`src/rtl/move_sequencer.sv`:
```
// Player move sequencer: turns direction keys into single, maze-checked moves
// on a (MAX_COORD+1)-square grid, with timeout, game-end halt and restart.
module move_sequencer #(
  parameter logic [4:0] START_X   = 5'd1,
  parameter logic [4:0] START_Y   = 5'd0,
  parameter logic [4:0] MAX_COORD = 5'd19,
  parameter logic [7:0] TIMEOUT   = 8'd15
) (
  input  logic       clock,
  input  logic       resetn,
  input  logic       ext_reset,
  input  logic       key_left,
  input  logic       key_right,
  input  logic       key_up,
  input  logic       key_down,
  input  logic       game_won,
  input  logic       game_over,
  input  logic       legal_done,
  input  logic       legal_ok,
  output logic       legal_req,
  output logic [4:0] chk_x,
  output logic [4:0] chk_y,
  output logic [4:0] pos_x,
  output logic [4:0] pos_y,
  output logic [4:0] prev_x,
  output logic [4:0] prev_y,
  output logic [7:0] move_count,
  output logic       move_done,
  output logic       move_rej,
  output logic       busy
);

  typedef enum logic [2:0] {
    S_IDLE, S_CALC, S_CHECK, S_COMMIT, S_REJECT, S_RELEASE, S_HALT
  } state_t;

  typedef enum logic [1:0] {D_LEFT, D_RIGHT, D_UP, D_DOWN} dir_t;

  state_t     state, state_next;
  dir_t       dir, key_dir;
  logic [7:0] tmo_cnt;
  logic [4:0] cand_x, cand_y;
  logic       cand_oob;
  logic       any_key, game_end;

  assign any_key  = key_left | key_right | key_up | key_down;
  assign game_end = game_won | game_over;

  // NOTE: every signal written here gets a default first, so no latch is inferred.
  always_comb begin
    key_dir = D_DOWN;
    if (key_left)       key_dir = D_LEFT;
    else if (key_right) key_dir = D_RIGHT;
    else if (key_up)    key_dir = D_UP;
  end

  // Row 0 is the top of the grid: up decrements y, down increments it.
  always_comb begin
    cand_x   = pos_x;
    cand_y   = pos_y;
    cand_oob = 1'b0;
    case (dir)
      D_LEFT: begin
        cand_oob = (pos_x == 5'd0);
        cand_x   = pos_x - 5'd1;
      end
      D_RIGHT: begin
        cand_oob = (pos_x >= MAX_COORD);
        cand_x   = pos_x + 5'd1;
      end
      D_UP: begin
        cand_oob = (pos_y == 5'd0);
        cand_y   = pos_y - 5'd1;
      end
      D_DOWN: begin
        cand_oob = (pos_y >= MAX_COORD);
        cand_y   = pos_y + 5'd1;
      end
    endcase
  end

  // NOTE: state registers use non-blocking assignments so every flop samples pre-edge values.
  always_ff @(posedge clock or negedge resetn) begin
    if (!resetn) state <= S_IDLE;
    else         state <= state_next;
  end

  // Restart beats everything; a game flag beats everything except a commit in flight.
  always_comb begin
    state_next = state;
    if (ext_reset) begin
      state_next = S_IDLE;
    end else if (game_end && state != S_COMMIT) begin
      state_next = S_HALT;
    end else begin
      case (state)
        S_IDLE:    if (any_key) state_next = S_CALC;
        S_CALC:    state_next = cand_oob ? S_REJECT : S_CHECK;
        S_CHECK: begin
          if (legal_done)                       state_next = legal_ok ? S_COMMIT : S_REJECT;
          else if (tmo_cnt >= TIMEOUT - 8'd1)   state_next = S_REJECT;
        end
        S_COMMIT:  state_next = game_end ? S_HALT : S_RELEASE;
        S_REJECT:  state_next = S_RELEASE;
        S_RELEASE: if (!any_key) state_next = S_IDLE;
        S_HALT:    state_next = S_HALT;
        default:   state_next = S_IDLE;
      endcase
    end
  end

  always_comb begin
    legal_req = (state == S_CHECK);
    move_done = (state == S_COMMIT);
    move_rej  = (state == S_REJECT);
    busy      = (state != S_IDLE) && (state != S_HALT);
  end

  // NOTE: only control/datapath registers are reset here; there is no memory array to clear.
  always_ff @(posedge clock or negedge resetn) begin
    if (!resetn) begin
      dir        <= D_LEFT;
      tmo_cnt    <= '0;
      chk_x      <= START_X;
      chk_y      <= START_Y;
      pos_x      <= START_X;
      pos_y      <= START_Y;
      prev_x     <= START_X;
      prev_y     <= START_Y;
      move_count <= '0;
    end else if (ext_reset) begin
      dir        <= D_LEFT;
      tmo_cnt    <= '0;
      chk_x      <= START_X;
      chk_y      <= START_Y;
      pos_x      <= START_X;
      pos_y      <= START_Y;
      prev_x     <= START_X;
      prev_y     <= START_Y;
      move_count <= '0;
    end else begin
      if (state == S_IDLE) dir <= key_dir;
      if (state == S_CALC) tmo_cnt <= '0;
      if (state == S_CALC && state_next == S_CHECK) begin
        chk_x <= cand_x;
        chk_y <= cand_y;
      end
      if (state == S_CHECK && tmo_cnt != 8'hff) tmo_cnt <= tmo_cnt + 8'd1;
      if (state == S_COMMIT) begin
        prev_x <= pos_x;
        prev_y <= pos_y;
        pos_x  <= chk_x;
        pos_y  <= chk_y;
        if (move_count != 8'hff) move_count <= move_count + 8'd1;
      end
    end
  end

endmodule

```
`config.mk`:
```
export PLATFORM = asap7
export DESIGN_NAME = move_sequencer
export DESIGN_NICKNAME = d
export VERILOG_FILES = /design/src/rtl/move_sequencer.sv
export SDC_FILE = /design/constraint.sdc
export NUM_CORES = 1
export LEC_CHECK = 0
export BUFFER_PORTS_ARGS = -buffer_cell BUFx2_ASAP7_75t_R
export CAP_MARGIN = 20
export CORE_MARGIN = 1.2
export CORE_UTILIZATION = 49
export CORNER = BC
export CTS_CLUSTER_SIZE = 24
export DETAILED_ROUTE_END_ITERATION = 16
export HOLD_SLACK_MARGIN = 5.0
export MAX_ROUTING_LAYER = M5
export PLACE_DENSITY = 0.72
export SLEW_MARGIN = 40
export SYNTH_ARGS = -nofsm -noshare
export SYNTH_HDL_FRONTEND = slang
export SYNTH_SLANG_ARGS = --single-unit
```
`constraint.sdc`:
```
# times in ps, capacitances in fF
create_clock -name clock -period 530 [get_ports clock]
set_input_delay 79.5 -clock clock [delete_from_list [all_inputs] [get_ports clock]]
set_output_delay 79.5 -clock clock [all_outputs]
set_load 5 [all_outputs]
```
---- After elaboration in Yosys (flattened, before gate mapping) ----
Index checks and enable logic that the tools add are counted.
storage, ports and cells
  bits in registers ....................... 51
  input port bits ......................... 11
  word-level logic and storage cells ...... 88
operators by class
  add/sub/neg operators ................... 6
  magnitude comparators ................... 3
  equality and inequality tests ........... 14
  muxes and demuxes ....................... 36
  bitwise operators ....................... 4
  reductions and logical operators ........ 15
operator list
  cell                                                                     number
  5-bit two-way mux                                                        12
  8-bit two-way mux                                                        6
  3-bit two-way mux                                                        8
  3-bit one-hot mux with 7 select lines                                    1
  5-bit one-hot mux with 2 select lines                                    2
  8-bit by 1-bit adder with 8-bit output, second input constant            2
  8-bit inequality test, second input constant                             2
  5-bit by 1-bit adder with 5-bit output, second input constant            2
  5-bit >= comparator, second input constant                               2
  5-bit zero test                                                          2
  2-bit two-way mux                                                        5
  5-bit by 1-bit subtractor with 5-bit output, second input constant       2
  3-bit by 2-bit equality test with 1-bit output, second input constant    3
  3-bit equality test, second input constant                               3
  8-bit by 4-bit >= comparator with 1-bit output, second input constant    1
  2-bit nonzero test                                                       4
  3-bit nonzero test                                                       2
  2-bit equality test, second input constant                               2
  1-bit logical AND                                                        4
  1-bit bitwise OR                                                         4
  1-bit one-hot mux with 4 select lines                                    1
  3-bit by 1-bit equality test with 1-bit output, second input constant    1
  3-bit zero test                                                          1
  3-bit by 2-bit inequality test with 1-bit output, second input constant  1
  other kinds (5)                                                          5

---- Depth between registers and ports, before layout ----
Gate-level depths: netlist (run 1).
  depth in word-level cells ............... 11
  mapped depth ............................ 9
  gate-level depth less buffers ........... 8

---- Least setup slack after synthesis (run 1) ----
No wires, ideal clock.
  path kind ............................... register to register
  start ................................... register dir[1]
  end ..................................... register chk_x[3]
  arrival time ............................ 218.7 ps
  path slack .............................. 295.8 ps
  stages on the path, launching flop included .. 9
  path buffers ............................ 1
  clock period less this slack ............ 234.2 ps
  cell sequence ........................... DFFASRHQNx1 BUFx2 NAND2x1 FAx1 FAx1 XOR2x2 AND3x1 OAI21x1 OAI21x1
on the way
  word-level cells in the longest chain between the ends .. 9
ends and longest elaborated chain
  element                                         line  text
  from (decl)                                     40    dir_t dir, key_dir;
  from (signal assigned)                          142   if (state == S_IDLE) dir <= key_dir;
  2-bit equality test (tied with other cells)     62    case (dir)
  1-bit one-hot mux with 4 select lines           62
  3-bit two-way mux                               98    S_CALC: state_next = cand_oob ? S_REJECT : S_CHECK;
  3-bit one-hot mux with 7 select lines           96    case (state)
  3-bit two-way mux                               93    end else if (game_end && state != S_COMMIT) begin
  3-bit two-way mux                               91    if (ext_reset) begin
  3-bit by 2-bit equality test with 1-bit output  144   if (state == S_CALC && state_next == S_CHECK) begin
  1-bit logical AND                               144
  2-bit nonzero test (no source line)             --
  to (signal assigned)                            145   chk_x <= cand_x;
  to (decl)                                       21    output logic [4:0] chk_x,
Several ways; a longest one is shown, not always the timed one. The select of a mux whose other input is x is not followed.
A chain may end at the register's enable or synchronous reset.

---- Worst setup path in the final report (run 1) ----
  start ................................... register state[2]
  end ..................................... output move_done
on the way
  word-level cells in the longest chain between the ends .. 1
ends and longest elaborated chain
  element                                         line  text
  from (decl)                                     39    state_t state, state_next;
  from (signal assigned)                          85    else state <= state_next;
  3-bit by 2-bit equality test with 1-bit output  114   move_done = (state == S_COMMIT);
  to (decl)                                       28    output logic move_done,
No other way between the ends.

==> results of run 1 <==
placed cells by master, fill, tap and decap left out, drive strengths merged:
| master | instances |
|---|---|
| AO32 | 1 |
| OR4 | 8 |
| AND4 | 7 |
| AO21 | 21 |
| FA | 3 |
| AND3 | 21 |
| AO22 | 1 |
| DFFASRHQN | 51 |
| AOI21 | 4 |
| NAND3 | 2 |
| OA211 | 24 |
| XOR2 | 4 |
| NOR2 | 12 |
| BUF | 65 |
| OA33 | 1 |
| MAJ | 2 |
| AND5 | 2 |
| OR5 | 3 |
| OR3 | 14 |
| OAI21 | 4 |
| AO221 | 2 |
| TIEHI | 51 |
| XNOR2 | 7 |
| AND2 | 10 |
| OA21 | 7 |
| OR2 | 4 |
| NAND2 | 41 |
| INV | 60 |
registers in the layout, summed over array words and instances, names as in the netlist:
register,flops
chk_x,5
chk_y,5
dir,2
move_count,8
pos_x,5
pos_y,5
prev_x,5
prev_y,5
state,3
tmo_cnt,8
final timing paths:
check                           endpoint  slack, ps     startpoint
setup / recovery               move_done        181       state[2]
hold / removal                 prev_y[0]         36         resetn
setup reg to reg                chk_x[1]        242         dir[1]
hold reg to reg            move_count[6]         40  move_count[7]
max in group asynchronous       chk_x[0]        429         resetn
min in group clock         move_count[6]         40  move_count[7]
metrics by stage:
stage	cells	hold WS (ps)
2_1_floorplan	383	40.0
3_3_place_gp	487	42.3
3_5_place_dp	490	43.1
4_1_cts	498	41.2
5_1_grt	500	33.7
6_report	500	35.8
kinds of logic (layout without fill, tap and decap cells):
group / count (synthesis) / count (layout) / synth area share, %
and+or+nand+nor: 124 / 124 / 25.9
adders and majority gates: 5 / 5 / 1.97
other: 1 / 51 / 0.0985
AOI/OAI and AO/OA: 65 / 65 / 15.7
xor gates and xnor gates: 11 / 11 / 3.97
DFF: 51 / 51 / 43.5
buffers and inverters: 76 / 125 / 8.89
power by group:
part	switching, W	internal [W]	total [W]
clock	0.0000472	0.0000313	0.0000785
sequential	0.00000548	0.0000867	0.0000922
combinational	0.0000283	0.0000230	0.0000513
total	0.0000810	0.000141	0.000222
cell type report:
class	count	share of cell area, %
clock inverters	1	0.165
multi-input cells	205	39.9
tie cells	51	4.22
clock buffers	7	1.35
inverters	59	4.91
well taps	68	3.75
flip-flops and latches	51	36.6
repair buffers	58	9.15
metal layers:
metal	up-vias	track usage (%)	share of wire, %
M1	1243	-	-
M2	1801	18.0	41
M3	162	14.7	47
M4	32	1.96	7.8
M5	0	2.50	4.0
M6	0	-	0
M7	-	-	0
==> metrics.csv, run 1 <==
metric;value;unit
most used standard cells in the synthesized netlist;58 x INVx1_ASAP7_75t_R, 51 x DFFASRHQNx1_ASAP7_75t_R, 40 x NAND2x1_ASAP7_75t_R, 24 x OA211x2_ASAP7_75t_R, 21 x AO21x1_ASAP7_75t_R;
portion of the clock cycle consumed by the worst path in the final layout;65.9;%
CTS tree;done;
fraction of registers with async set/reset;100;%
top-count cell post-synth;INVx1_ASAP7_75t_R;
clk sinks;51;
fill cell count;521;
Syn. warnings;1;
clock transition time at the flip-flop clock pins of the worst setup and hold paths;34;ps
cell with the largest stage delay on the worst path;DFFASRHQNx1_ASAP7_75t_R;
share of cells above drive strength 1;29.9;%
number of unique standard cell types used by synthesis;34;
slack of the critical path;181;ps
Layout Area Growth over Synthesis;19.0;%
crit path time final;349;ps
flip-flop and latch area;19.3;um2
number of gates on the worst path with buffers counted;5;
maximum VDD drop;1.25;mV
DR WL M4;66;um
routed wire length per instance;1.69;um
Detailed Route WL;846;um
antenna-violating nets left;0;
Clk Tree Root Cell;BUFx2_ASAP7_75t_R;
number of global-route vias before repair;2981;
Horiz. Die Dim;11.9;um
worst-skew pair later-pin latency;43;ps
cells traversed along the worst timing path;INVx1 > OR3x1 > BUFx3 > INVx2 > BUFx2;
CP peak stage delay;60;ps
final core occ;61.0;%
Total Die Area;142;um2
number of maximum-capacitance constraint violations;0;
Crit Path Category;flip-flop to output pin;
number of cells produced by synthesis;333;
final weighted congestion in routability-driven placement;0.578;
total CTS buffers;5;
max-slew violations;0;
#FFs+latches synth;51;
Post-Layout Inst Area;52.9;um2
pin count of the biggest net entering global routing;52;
startpoint kind of the worst setup timing path;flip-flop;
kind of end point of the critical path;output pin;
Hold WC Path Type;input pin to async pin;
outcome;finished clean;
Top FF cell, synth;DFFASRHQNx1_ASAP7_75t_R;
largest clock skew in the final design;4.58;ps
maximum count of clock buffers along a single path;2;
number of H-tree levels;2;
power density cells;4200;nW/um2
Site Rows;34;
sequential cell area fraction in the yosys report;43.5;%
post-synth top area share;43.5;%
Antenna Diode Count;0;
area of combinational cells with multiple inputs;21.1;um2
initial DRC count;87;
data arrival time of the worst path;270;ps
number of hold buffers added after CTS;0;
transition time at the pin with the least slew margin;99.6;ps
area of the core;86.8;um2
drt first pass iters;4;
routed length on M3;396;um
setup repair after global routing missed its margin;no;
setup violators final;0;
synthesized area divided by synthesized cell count;0.133;um2
average via count per standard cell;6.48;
first-pass GRT wire length;1400;um
Area after DPL;51.6;um2
final-layout setup total negative slack;0;ps
Static Leakage;28.0;nW
total power of the final layout;0.000222;W
Highest Clock Rate;2860;MHz
post-CTS resize count;0;
combined area of all synthesized cells;44.4;um2
highest net fanout along the worst path;30;
vertical die dimension;11.9;um
I/O pin total;53;
input/output buffers;52;
tightest slew margin relative to the limit;68.9;%
net total in the final layout;445;
CP bufs+invs;4;
final HPWL from detailed placement;621;um
DRC violation count after routing;0;
number of post-CTS setup repair buffers;0;
via count;3238;
required time of the critical path;451;ps
starting density of the core;51.2;%
wire length the detailed router placed on M2;349;um
path depth of the worst reg2reg path;6;
main area contributors after synthesis;DFFASRHQNx1_ASAP7_75t_R 44%, NAND2x1_ASAP7_75t_R 7.9%, OA211x2_ASAP7_75t_R 6.3%;
final number of hold-violating endpoints;0;
area leader, netlist;DFFASRHQNx1_ASAP7_75t_R;
global-route congestion overflow total;0;
Tot GR Track Use;9.87;%
pre-CTS setup slack;236;ps
family with the most delay on the worst path;buffers and inverters;
Power figures use the tool's default switching activity.
==> run 2: changes to the inputs <==
Clock period 530 ps to 365 ps, I/O delays scaled along.
==> metrics.csv, run 2 (synthesis gave the netlist of run 1 again) <==
metric;value;unit
Post-Layout Inst Area;52.1;um2
maximum VDD drop;2.42;mV
share of power burned in combinational logic;21.9;%
endpoint of the most critical register-to-register path;chk_x[1];
Net Switching;0.000117;W
Clk Tree Root Cell;BUFx2_ASAP7_75t_R;
transition time at the pin with the least slew margin;108;ps
Area after DPL;51.3;um2
global-route congestion overflow total;0;
power density cells;6240;nW/um2
CP peak stage delay;60;ps
wire length the detailed router placed on M2;329;um
Total Die Area;142;um2
via count;3286;
Crit Path Category;flip-flop to output pin;
largest clock skew in the final design;5.42;ps
Site Rows;34;
average via count per standard cell;6.61;
Sequential Power Share;41.1;%
area of the core;86.8;um2
vertical die dimension;11.9;um
cell with the largest stage delay on the worst path;DFFASRHQNx1_ASAP7_75t_R;
pin count of the biggest net entering global routing;33;
post-CTS resize count;0;
final HPWL from detailed placement;661;um
switching fraction of total power;36.1;%
worst reg2reg path startpoint;dir[1];
fill cell count;495;
Antenna Diode Count;0;
portion of the clock cycle consumed by the worst path in the final layout;82.2;%
Detailed Route WL;886;um
setup repair after global routing missed its margin;no;
initial DRC count;105;
clock transition time at the flip-flop clock pins of the worst setup and hold paths;36;ps
Highest Clock Rate;3330;MHz
number of global-route vias before repair;3037;
drt first pass iters;4;
Hold WC Path Type;input pin to async pin;
I/O pin total;53;
Tot GR Track Use;10.2;%
crit path time final;300;ps
Largest regs;move_count (8), tmo_cnt (8);
clock network fraction of total power;37.0;%
routed wire length per instance;1.78;um
path depth of the worst reg2reg path;6;
commonest non-fill, non-tap cells in the layout;58 x INVx1_ASAP7_75t_R, 57 x BUFx2_ASAP7_75t_R, 51 x DFFASRHQNx1_ASAP7_75t_R, 51 x TIEHIx1_ASAP7_75t_R, 40 x NAND2x1_ASAP7_75t_R;
final number of hold-violating endpoints;0;
highest net fanout along the worst path;19;
worst-skew pair later-pin latency;44;ps
first-pass GRT wire length;1440;um
startpoint kind of the worst setup timing path;flip-flop;
clk sinks;51;
number of post-CTS setup repair buffers;0;
most common cell after layout, fill and taps aside;INVx1_ASAP7_75t_R;
number of H-tree levels;2;
DRC violation count after routing;0;
Horiz. Die Dim;11.9;um
antenna-violating nets left;0;
tightest slew margin relative to the limit;66.2;%
Static Leakage;27.3;nW
setup violators final;0;
internal power contribution;0.000208;W
data arrival time of the worst path;245;ps
DR WL M4;82;um
required time of the critical path;310;ps
Layout Area Growth over Synthesis;17.4;%
CTS tree;done;
crit path launch;state[2];
final weighted congestion in routability-driven placement;0.615;
net total in the final layout;442;
starting density of the core;51.2;%
max-slew violations;0;
cells traversed along the worst timing path;INVx1 > OR3x1 > INVx2 > BUFx2;
input/output buffers;52;
final-layout setup total negative slack;0;ps
outcome;finished clean;
setup slack, reg-to-reg;87;ps
kind of end point of the critical path;output pin;
number of maximum-capacitance constraint violations;0;
share of cells above drive strength 1;29.4;%
total CTS buffers;5;
maximum count of clock buffers along a single path;2;
number of hold buffers added after CTS;0;
routed length on M3;432;um
run 2: per-layer routing:
| metal | vias up | track usage [%] | part of all wire, % |
|---|---|---|---|
| M7 | - | - | 0 |
| M6 | 0 | - | 0 |
| M5 | 0 | 2.56 | 4.6 |
| M4 | 36 | 1.99 | 9.3 |
| M3 | 201 | 15.4 | 49 |
| M2 | 1812 | 18.4 | 37 |
| M1 | 1237 | - | - |
run 2: layout make-up:
| cell class | instances | area [um2] | share of cell area, % |
|---|---|---|---|
| clock buffer | 7 | 0.773 | 1.48 |
| clock inverter | 1 | 0.0729 | 0.140 |
| inverter | 59 | 2.60 | 4.98 |
| multi-input combinational | 205 | 21.1 | 40.5 |
| sequential | 51 | 19.3 | 37.1 |
| tap | 68 | 1.98 | 3.80 |
| tie | 51 | 2.23 | 4.28 |
| timing repair buffer | 55 | 4.05 | 7.77 |
run 2: power groups by stage:
stage | logic [W] | registers (W) | clock network, W
after detailed placement | 0.0000710 | 0.000138 | 0
after CTS | 0.0000712 | 0.000134 | 0.000121
after global routing | 0.0000747 | 0.000134 | 0.000127
final | 0.0000712 | 0.000134 | 0.000120
after global placement | 0.0000706 | 0.000138 | 0
after floorplan | 0.0000624 | 0.000133 | 0
run 2: how the worst max path moves through the flow:
stage	to	slack [ps]	cells past startpoint
floorplan	chk_x[3]	131	8
global placement	chk_x[1]	101	6
detailed placement	chk_x[1]	96	6
CTS	move_done	68	4
global route	move_done	57	4
finish	move_done	65	4
run 2: through the flow:
stage / hold slack, ps / std cells / utilization, % / total power (W) / worst slack (ps)
CTS: 26.1 / 497 / 60.1 / 0.000326 / 67.6
global placement: 43.0 / 489 / 59.1 / 0.000208 / 101
global route: 26.8 / 497 / 60.1 / 0.000335 / 56.6
detailed placement: 43.5 / 489 / 59.1 / 0.000209 / 95.9
finish: 25.0 / 497 / 60.1 / 0.000325 / 65.0
floorplan: 29.0 / 383 / - / 0.000196 / 131
run 2: critical path, delay by kind of cell (launching register included):
family | cells | cell delay, ps
buffers and inverters | 3 | 94
DFF | 1 | 60
and+or+nand+nor | 1 | 40
==> run 3: changes to the inputs <==
Settings changed: ABC_AREA set to 1, PLACE_DENSITY 0.72 to 0.71.
Clock period 365 ps to 300 ps, I/O delays scaled along.
==> metrics.csv, run 3 <==
metric;value;unit
routed wire length per instance;1.64;um
synthesized area divided by synthesized cell count;0.130;um2
setup repair after global routing missed its margin;no;
CTS tree;done;
main area contributors after synthesis;DFFASRHQNx1_ASAP7_75t_R 38%, NOR2x1_ASAP7_75t_R 7.3%, OAI21x1_ASAP7_75t_R 7.2%;
Tot GR Track Use;9.69;%
M2 GRT Util;16.6;%
number of hold buffers added after CTS;0;
net total in the final layout;501;
flip-flop and latch area;19.3;um2
fill cell count;572;
vertical die dimension;12.5;um
starting density of the core;51.5;%
tightest slew margin relative to the limit;60.8;%
sequential cell area fraction in the yosys report;38.4;%
clk sinks;51;
post-CTS resize count;0;
area of combinational cells with multiple inputs;26.2;um2
maximum VDD drop;2.66;mV
total CTS buffers;5;
internal power contribution;0.000241;W
Horiz. Die Dim;12.5;um
Crit Path Category;flip-flop to output pin;
max-slew violations;0;
Syn. warnings;1;
drt first pass iters;3;
global-route congestion overflow total;0;
combined area of all synthesized cells;50.3;um2
fraction of registers with async set/reset;100;%
most common cell after layout, fill and taps aside;INVx1_ASAP7_75t_R;
M3 layer usage reported by global route;15.8;%
final number of hold-violating endpoints;0;
Site Rows;36;
clock transition time at the flip-flop clock pins of the worst setup and hold paths;34;ps
post-synth top area share;38.4;%
required time of the critical path;255;ps
Net Switching;0.000168;W
number of H-tree levels;2;
Hold WC Path Type;input pin to async pin;
data arrival time of the worst path;236;ps
clock network fraction of total power;32.0;%
setup violators final;0;
#FFs+latches synth;51;
Clk Tree Root Cell;BUFx2_ASAP7_75t_R;
share of cells above drive strength 1;24.2;%
area leader, netlist;DFFASRHQNx1_ASAP7_75t_R;
commonest non-fill, non-tap cells in the layout;67 x INVx1_ASAP7_75t_R, 57 x BUFx2_ASAP7_75t_R, 51 x DFFASRHQNx1_ASAP7_75t_R, 51 x TIEHIx1_ASAP7_75t_R, 42 x NOR2x1_ASAP7_75t_R;
crit path time final;281;ps
input/output buffers;52;
number of global-route vias before repair;3339;
Total Die Area;157;um2
Highest Clock Rate;3560;MHz
final weighted congestion in routability-driven placement;0.605;
startpoint kind of the worst setup timing path;flip-flop;
Static Leakage;29.6;nW
Layout Area Growth over Synthesis;15.8;%
number of cells produced by synthesis;387;
number of unique standard cell types used by synthesis;33;
most used standard cells in the synthesized netlist;67 x INVx1_ASAP7_75t_R, 51 x DFFASRHQNx1_ASAP7_75t_R, 42 x NOR2x1_ASAP7_75t_R, 35 x AO21x1_ASAP7_75t_R, 31 x OAI21x1_ASAP7_75t_R;
transition time at the pin with the least slew margin;126;ps
GR M4 Demand/Resource;1.76;%
top-count cell post-synth;INVx1_ASAP7_75t_R;
Top FF cell, synth;DFFASRHQNx1_ASAP7_75t_R;
final HPWL from detailed placement;724;um
Antenna Diode Count;0;
highest net fanout along the worst path;23;
Post-Layout Inst Area;58.3;um2
number of post-CTS setup repair buffers;0;
DRC violation count after routing;0;
path depth of the worst reg2reg path;8;
share of power burned in combinational logic;27.1;%
worst-skew pair later-pin latency;45;ps
average via count per standard cell;6.21;
area of the core;97.6;um2
maximum count of clock buffers along a single path;2;
power density cells;7030;nW/um2
final-layout setup total negative slack;0;ps
switching fraction of total power;41.1;%
initial DRC count;114;
kind of end point of the critical path;output pin;
via count;3478;
largest clock skew in the final design;6.78;ps
Largest regs;move_count (8), tmo_cnt (8);
GR peak layer;M2;
Sequential Power Share;40.9;%
portion of the clock cycle consumed by the worst path in the final layout;93.7;%
Detailed Route WL;919;um
number of maximum-capacitance constraint violations;0;
final core occ;59.7;%
Area after DPL;57.5;um2
first-pass GRT wire length;1530;um
antenna-violating nets left;0;
I/O pin total;53;
outcome;finished clean;
pin count of the biggest net entering global routing;33;
## run 3: changes by cell type in the layout (fill, tap and decap cells not counted), moves of 7 or more
cell | before | now
NOR2x1_ASAP7_75t_R | 11 | 42
OAI21x1_ASAP7_75t_R | 4 | 31
OA211x2_ASAP7_75t_R | 24 | 0
AO21x1_ASAP7_75t_R | 21 | 35
AOI21x1_ASAP7_75t_R | 4 | 15
NAND2x1_ASAP7_75t_R | 40 | 29
OR3x1_ASAP7_75t_R | 14 | 4
INVx1_ASAP7_75t_R | 58 | 67
XOR2x2_ASAP7_75t_R | 4 | 12
AND4x1_ASAP7_75t_R | 7 | 0
## run 3: final timing paths
kind,slack (ps),endpoint,startpoint
setup / recovery,19,move_done,state[2]
hold / removal,11,state[0],resetn
setup reg to reg,49,chk_x[3],dir[0]
hold reg to reg,40,move_count[5],move_count[5]
max in group asynchronous,221,pos_x[2],resetn
min in group clock,21,dir[0],key_up
## run 3: stage by stage
step / total power (W) / std cells / setup slack [ps] / hold WS (ps)
global route: 0.000424 / 560 / 9.80 / 12.4
CTS: 0.000410 / 560 / 23.3 / 15.2
floorplan: 0.000266 / 437 / 75.6 / 19.2
detailed placement: 0.000283 / 552 / 52.3 / 39.0
global placement: 0.000282 / 552 / 56.5 / 38.3
finish: 0.000409 / 560 / 18.8 / 10.8
## run 3: layout make-up
type / count / share of cell area (%)
timing repair buffer: 58 / 7.41
multi-input combinational: 246 / 44.9
tap: 72 / 3.60
tie: 51 / 3.83
inverter: 74 / 5.81
clock buffer: 6 / 0.926
sequential: 51 / 33.2
clock inverter: 2 / 0.300
## run 3: worst max-delay path: stages (launching register included)
cell	delay, ps
DFFASRHQNx1_ASAP7_75t_R	74
NAND2x2_ASAP7_75t_R	25
NOR2x1_ASAP7_75t_R	21
BUFx3_ASAP7_75t_R	32
BUFx2_ASAP7_75t_R	29
## run 3: power by group through the flow
stage / sequential (W) / combinational [W] / clock (W)
floorplan: 0.000168 / 0.0000976 / 0
global placement: 0.000172 / 0.000110 / 0
detailed placement: 0.000172 / 0.000111 / 0
CTS: 0.000167 / 0.000111 / 0.000131
global route: 0.000168 / 0.000117 / 0.000139
finish: 0.000167 / 0.000111 / 0.000131
## run 3: kinds of logic after synthesis
kind of cell	after synthesis	synth area share (%)
simple gates	136	27.0
flops	51	38.4
buf+inv	89	9.42
other cells	1	0.0870
compound gates	94	19.7
fa+ha+maj	3	1.22
xor+xnor	13	4.14
## run 3: metal layers
layer,vias up,routed length [um]
M5,0,35
M1,1359,-
M7,-,0
M4,34,64
M3,150,463
M2,1935,356
M6,0,0
